`src/rtl/pc_fetch_unit.sv`:
```
// PC register and single-outstanding instruction-fetch sequencer feeding the IF/ID stage.
// Optional build macro PC_MISALIGN_EN adds a pc_misalign pulse for misaligned redirect targets.
module pc_fetch_unit #(
   parameter logic [31:0] RESET_PC = 32'h0000_3000
) (
   input  logic        clk,
   input  logic        rst,
   output logic        imem_req,
   output logic [31:0] imem_addr,
   input  logic        imem_gnt,
   input  logic        imem_rvalid,
   input  logic [31:0] imem_rdata,
   input  logic        redirect_valid,
   input  logic [31:0] redirect_pc,
   output logic        if_valid,
   input  logic        if_ready,
   output logic [31:0] if_instr,
   output logic [31:0] if_pc,
   output logic [31:0] if_pc4
`ifdef PC_MISALIGN_EN
   ,
   output logic        pc_misalign
`endif
);

   localparam logic [2:0] S_IDLE = 3'd0;
   localparam logic [2:0] S_REQ  = 3'd1;
   localparam logic [2:0] S_WAIT = 3'd2;
   localparam logic [2:0] S_OUT  = 3'd3;
   localparam logic [2:0] S_DROP = 3'd4;

   localparam logic [31:0] RESET_PC_ALIGNED = {RESET_PC[31:2], 2'b00};

   logic [2:0]  state_q, state_d;
   logic [31:0] pc_q, pc_d;
   logic        if_valid_q, if_valid_d;
   logic [31:0] if_instr_q, if_instr_d;
   logic [31:0] if_pc_q, if_pc_d;
   logic [31:0] if_pc4_q, if_pc4_d;

   logic [31:0] pc_plus4;
   logic [31:0] redirect_tgt;
   logic        redir_taken;

   assign pc_plus4     = pc_q + 32'd4;
   assign redirect_tgt = {redirect_pc[31:2], 2'b00};

   always_comb begin
      state_d     = state_q;
      pc_d        = pc_q;
      if_valid_d  = if_valid_q;
      if_instr_d  = if_instr_q;
      if_pc_d     = if_pc_q;
      if_pc4_d    = if_pc4_q;
      redir_taken = 1'b0;

      case (state_q)
         S_IDLE: begin
            state_d = S_REQ;
         end

         S_REQ: begin
            if (redirect_valid) begin
               pc_d        = redirect_tgt;
               redir_taken = 1'b1;
               // A granted request now carries the stale address; its response must be dropped.
               state_d     = imem_gnt ? S_DROP : S_REQ;
            end else if (imem_gnt) begin
               state_d = S_WAIT;
            end
         end

         S_WAIT: begin
            if (redirect_valid) begin
               pc_d        = redirect_tgt;
               redir_taken = 1'b1;
               state_d     = imem_rvalid ? S_REQ : S_DROP;
            end else if (imem_rvalid) begin
               if_instr_d = imem_rdata;
               if_pc_d    = pc_q;
               if_pc4_d   = pc_plus4;
               if_valid_d = 1'b1;
               state_d    = S_OUT;
            end
         end

         S_DROP: begin
            if (redirect_valid) begin
               pc_d        = redirect_tgt;
               redir_taken = 1'b1;
            end
            if (imem_rvalid) begin
               state_d = S_REQ;
            end
         end

         S_OUT: begin
            // Redirect wins over acceptance and squashes the held instruction.
            if (redirect_valid) begin
               pc_d        = redirect_tgt;
               redir_taken = 1'b1;
               if_valid_d  = 1'b0;
               state_d     = S_REQ;
            end else if (if_ready) begin
               pc_d       = pc_plus4;
               if_valid_d = 1'b0;
               state_d    = S_REQ;
            end
         end

         default: begin
            state_d    = S_IDLE;
            if_valid_d = 1'b0;
         end
      endcase
   end

   always_ff @(posedge clk or posedge rst) begin
      if (rst) begin
         state_q    <= S_IDLE;
         pc_q       <= RESET_PC_ALIGNED;
         if_valid_q <= 1'b0;
         if_instr_q <= 32'd0;
         if_pc_q    <= 32'd0;
         if_pc4_q   <= 32'd0;
      end else begin
         state_q    <= state_d;
         pc_q       <= pc_d;
         if_valid_q <= if_valid_d;
         if_instr_q <= if_instr_d;
         if_pc_q    <= if_pc_d;
         if_pc4_q   <= if_pc4_d;
      end
   end

   assign imem_req  = (state_q == S_REQ);
   assign imem_addr = pc_q;
   assign if_valid  = if_valid_q;
   assign if_instr  = if_instr_q;
   assign if_pc     = if_pc_q;
   assign if_pc4    = if_pc4_q;

`ifdef PC_MISALIGN_EN
   logic pc_misalign_q, pc_misalign_d;

   assign pc_misalign_d = redir_taken && (redirect_pc[1:0] != 2'b00);

   always_ff @(posedge clk or posedge rst) begin
      if (rst) begin
         pc_misalign_q <= 1'b0;
      end else begin
         pc_misalign_q <= pc_misalign_d;
      end
   end

   assign pc_misalign = pc_misalign_q;
`else
   // Low redirect bits are dropped silently in this build.
   logic unused_redirect;
   assign unused_redirect = ^{redirect_pc[1:0], redir_taken};
`endif

endmodule

```
`config.mk`:
```
export PLATFORM = ihp-sg13g2
export DESIGN_NAME = pc_fetch_unit
export DESIGN_NICKNAME = d
export VERILOG_FILES = /design/src/rtl/pc_fetch_unit.sv
export SDC_FILE = /design/constraint.sdc
export NUM_CORES = 1
export LEC_CHECK = 0
export ABC_CLOCK_PERIOD_IN_PS = 5800
export BUFFER_PORTS_ARGS = -buffer_cell sg13g2_buf_4
export CORE_MARGIN = 22
export CORE_UTILIZATION = 57
export DETAILED_ROUTE_END_ITERATION = 12
export GPL_TIMING_DRIVEN = 0
export PLACE_DENSITY = 0.95
export SLEW_MARGIN = 20
export SYNTH_ARGS = -nofsm -noshare
export SYNTH_HDL_FRONTEND = slang
export SYNTH_SLANG_ARGS = --single-unit
```
`constraint.sdc`:
```
create_clock -name clk -period 5.8 [get_ports clk]
set_input_delay 0.29 -clock clk [delete_from_list [all_inputs] [get_ports clk]]
set_output_delay 0.29 -clock clk [all_outputs]
set_load 0.1 [all_outputs]
```
**After elaboration in Yosys (flattened, before gate mapping)**

Cells that the tools add are included.

- Register bits after elaboration: 132
- Bits of input ports: 70
- Output and inout bits: 130
- Logic and storage cells: 47

- Add/sub/neg operators: 1
- Equal/unequal tests: 11
- Multiplexer cells: 19
- Bitwise logic cells: 2
- Reduce and logical (&&, ||, !) cells: 8

Operator list:

| cell | count |
|---|---|
| $mux 32 | 3 |
| $pmux 32 s2 | 1 |
| $add 32x3->32 const B | 1 |
| $mux 3 | 9 |
| $pmux 3 s5 | 1 |
| $reduce_and 4->1 | 2 |
| $eq 3x2->1 const B | 2 |
| $ne 2x2->1 const B | 3 |
| $ne 3x3->1 const B | 2 |
| $reduce_and 3->1 | 2 |
| $reduce_or 3->1 | 2 |
| $mux 1 | 4 |
| $eq 3x1->1 const B | 1 |
| $eq 3x3->1 const B | 1 |
| $logic_not 3->1 | 1 |
| $ne 3x1->1 const B | 1 |
| $pmux 1 s3 | 1 |
| $ne 2x1->1 const B | 1 |
| $not 1->1 | 2 |
| $reduce_bool 2->1 | 1 |

**Logic depth before layout (Yosys ltp)**

- Depth in word-level cells: 4
- Depth in mapped cells: 8
- Depth with buffers taken out: 5

**Worst setup path before layout**

Ideal clock, no wire load.

- Path kind: register -> register
- From: register pc_q[3], in the netlist imem_addr[3]
- To: register pc_q[30], in the netlist imem_addr[30]
- Setup time: 138 ps
- Arrival: 1637 ps
- Required time: 5662 ps
- Setup slack: 4024 ps
- Stages on the path, launching flop included: 9
- Buffers on the path: 3
- Clock period less this slack: 1776 ps
- Path through: dfrbpq_1 -> buf_16 -> nand4_1 -> buf_4 -> nor4_2 -> and4_1 -> buf_8 -> o21ai_1 -> a221oi_1

- Cells in the longest elaborated chain, start to end: 4

Ends and longest elaborated chain:

| item | RTL line | source |
|---|---|---|
| start, declared | 35 | `logic [31:0] pc_q, pc_d;` |
| start signal, assigned | 128 | `pc_q <= pc_d;` |
| $add 32x3->32 | 45 | `assign pc_plus4 = pc_q + 32'd4;` |
| $mux 32 | 104 | `end else if (if_ready) begin` |
| $mux 32 | 99 | `if (redirect_valid) begin` |
| $pmux 32 s2 | 57 | `case (state_q)` |

Every way passes these cells. The select of a mux whose other input is x is not followed.
A chain may end at the register's enable or synchronous reset.

**Final worst setup path**

- From: register state_q[0]
- To: register pc_q[3], in the netlist imem_addr[3]

- Cells in the longest elaborated chain, start to end: 4
- Elaborated cells on any way between the ends: 10
- Classes of those cells: eq/ne: 6; mux: 1; reduce/logical: 3

Ends and longest elaborated chain:

| item | RTL line | source |
|---|---|---|
| start, declared | 34 | `logic [2:0] state_q, state_d;` |
| start signal, assigned | 127 | `state_q <= state_d;` |
| $eq 3x1->1, or another cell as far along | 57 |  |
| $reduce_or 3->1 (no source line) | -- |  |
| $ne 2x1->1 (no source line) or $reduce_bool 2->1 (tied branches) | -- |  |
| $reduce_and 3->1 (no source line) | -- |  |

Parallel ways exist; a longest one is shown, timed or not.

==> flow_metrics.tcl <==
set metrics [dict create \
    drc 0 \
    cts_made_buffers 49 \
    drv_fanout 1 \
    fill_cells 550 \
    hp-class "in2reg" \
    setup_viol 0 \
    fin_ws_ps 3721 \
    ant_nets 0 \
    max-slew-margin-rel_pct 87.89 \
    placement.setup.worst_slack_ps 3817 \
    fp.dieArea_mm2 0.03387 \
    min_period_ps 2079 \
    cts-resized-gates 0 \
    hold_buffers 0 \
    grt_pass1_wl_um 50920 \
    avgViaCountPerCell 6.945 \
    drive_gt1_share_pct 29.29 \
    worstPathArrival_ps 2300 \
    grt_util_metal4_pct 1.535 \
    pwr_density_cell_mw_per_mm2 364.2 \
    fin_area_mm2 0.01590 \
    drt-initial-drc-count 534 \
    io_pins 200 \
    peakVddDrop_mv 3.775 \
    crit_path_start "state_q[0]" \
    path_clk_slew_ps 20 \
    root_buffer "buf_8" \
    routabilityCongestion 0.5851 \
    ys_seq_elements 126 \
    worst_pin_slew_ps 303.7 \
    status "complete, but fails checks" \
    antenna_found_initial 0 \
    placedInstanceArea_mm2 0.01438 \
    portBuffers 190 \
    initial_core_util_pct 58.82 \
    leakage_nw 379.3 \
    stdcell_count 891 \
    grt_pass1_vias 6065 \
    syn_to_final_growth_pct 42.18 \
    crit_path_start_kind "flip-flop" \
    die_h_um 184.1 \
    totalNegativeSetupSlack_ps 0 \
    synth-seq-area-share_pct 55.21 \
    critPathMaxFanout 8 \
    dp_hpwl_um 24250 \
    dr.pass1.iters 5 \
    min_period_over_period_pct 35.85 \
    grt.busiest_layer "Metal2" \
    clk_path_buf_depth 3 \
    core_area_mm2 0.01901 \
    grtUsagemetal3_pct 20.10 \
    gr-total-overflow 0 \
    netlist_area_mm2 0.01118 \
    num_vias 6188 \
    fin_nets 961 \
    htree_levels 5 \
    clock_skew_ps 6.484 \
    fmax_ghz 0.4809 \
    num_antenna_cells 0 \
    rsz0062_at_grt "no" \
    drv_slew 0 \
    cts_tree "built" \
    grt_util_all_layers_pct 13.74 \
    cp.required_ps 6020 \
    nWellTaps 0 \
    min_from "redirect_pc[24]" \
    die_w_um 184.1 \
    drv_cap 0 \
    routedWlPerCell_um 39.41 \
    finalHoldViolCount 0 \
    syn_inst 589 \
    clk_latency_ps 370 \
    yosysWarningCount 1 \
    rr_startpoint "state_q[0]" \
    cp-end-kind "flip-flop" \
    synth_cell_types 32 \
    violations "max-fanout violations" \
    syn_avg_cell_area_um2 18.98 \
    placedCellCount 840 \
    metal2_usage_pct 35.31 \
    postCtsSetupBuffers 0 \
    finalWirelength_um 35110 \
    clkSinkCount 126 \
    grt_max_degree 17 \
    placementRows 36 \
    worst-setup-path-type "reg2reg" \
]
## worst max-delay path, stage by stage, from the launching register on
cell	delay (ps)
dfrbpq_1	170
buf_2	70
buf_1	160
xor2_1	140
a221oi_1	170
buf_1	220
buf_1	170
buf_1	220
buf_2	150
buf_1	240
o21ai_1	110
a22oi_1	120
## flip-flops by register name, indices dropped and copies added (netlist names)
name,count
state_q,3
if_pc4,30
if_instr,32
if_pc,30
imem_addr,30
if_valid,1
## kinds of logic (layout without fill, tap and decap cells)
group	count (synthesis)	in the layout	share of synthesized area, %
and+or+nand+nor	159	159	13.31
DFF	126	126	55.21
AOI/OAI and AO/OA	120	120	10.85
buffers and inverters	93	390	6.898
muxes	61	61	9.900
xor gates and xnor gates	29	29	3.765
other	1	6	0.06492
## area by class of cell
class / instances / area, um^2 / share of cell area (%)
Clock inverter: 2 / 10.89 / 0.06849
Multi-Input combinational cell: 369 / 4229 / 26.61
Inverter: 33 / 179.6 / 1.130
Clock buffer: 49 / 1504 / 9.462
Timing Repair Buffer: 246 / 3164 / 19.91
Buffer: 60 / 591.5 / 3.721
Tie cell: 6 / 43.55 / 0.2739
Sequential cell: 126 / 6173 / 38.83
## routing by layer
| metal | vias to the layer above | wire [um] |
|---|---|---|
| Metal1 | 2746 | - |
| Metal2 | 2978 | 16640 |
| Metal3 | 445 | 14920 |
| Metal4 | 19 | 3408 |
| Metal5 | - | 144 |
## power by group
| part | internal, mW | switching, mW |
|---|---|---|
| registers | 1.71 | 0.202 |
| logic | 0.745 | 1.96 |
| clock network | 0.817 | 0.349 |
## layout by cell type (no fill, tap or decap), types with 7 or more instances in the layout
| cell | count |
|---|---|
| buf_16 | 18 |
| xor2_1 | 7 |
| and4_1 | 7 |
| nor2_1 | 38 |
| nand2_1 | 24 |
| buf_8 | 36 |
| buf_4 | 192 |
| dfrbpq_1 | 126 |
| nand3_1 | 25 |
| a22oi_1 | 27 |
| inv_1 | 35 |
| o21ai_1 | 37 |
| xnor2_1 | 22 |
| a21o_1 | 12 |
| nand4_1 | 13 |
| buf_1 | 100 |
| a21oi_1 | 38 |
| buf_2 | 9 |
| mux2_1 | 61 |
| and2_1 | 12 |
| or2_1 | 11 |
## stage by stage
stage / power, mW / util [%] / hold slack, ps
6_report: 5.790 / 83.63 / 110.2
2_1_floorplan: 3.759 / - / 348.6
3_3_place_gp: 4.455 / 73.52 / 292.4
3_5_place_dp: 4.544 / 75.66 / 296.1
4_1_cts: 5.772 / 83.63 / 100.7
5_1_grt: 5.943 / 83.63 / 95.46
## Yosys cell counts
library cell  number  area, um^2
nor2_1            38       275.8
o21ai_1           37       335.7
nand2_1           24       174.2
a21oi_2            1       14.52
a21oi_1           38       344.7
and4_1             7       101.6
buf_8              3       70.76
and3_1             5       63.50
mux2_1            61        1107
buf_2              9       81.65
nor4_2             4       87.09
buf_4              2       29.03
nor4_1             2       21.77
xnor2_1           22       319.3
nor3_2             1       16.33
nor2b_1            6       54.43
or4_1              3       43.55
nand3_1           25       226.8
a22oi_1           27       292.9
inv_1             33       179.6
nand4_1           13       141.5
nor3_1             4       36.29
nand2b_1           4       36.29
a21o_1            12       152.4
buf_1             44       319.3
and2_1            12       108.9
or2_1             11       99.79
buf_16             2       90.72
xor2_1             7       101.6
tielo              1       7.258
dfrbpq_1         126        6173
a221oi_1           5       72.58
## final timing paths
kind	end	slack, ps	depth (start not counted)
max	imem_addr[3]	3720	11
min	imem_addr[24]	110	3
max reg2reg	imem_addr[3]	3720	11
min reg2reg	if_pc4[7]	310	2
max in group asynchronous	imem_addr[25]	4550	7
min in group asynchronous	if_pc4[14]	510	4
Power figures use the tool's default switching activity.
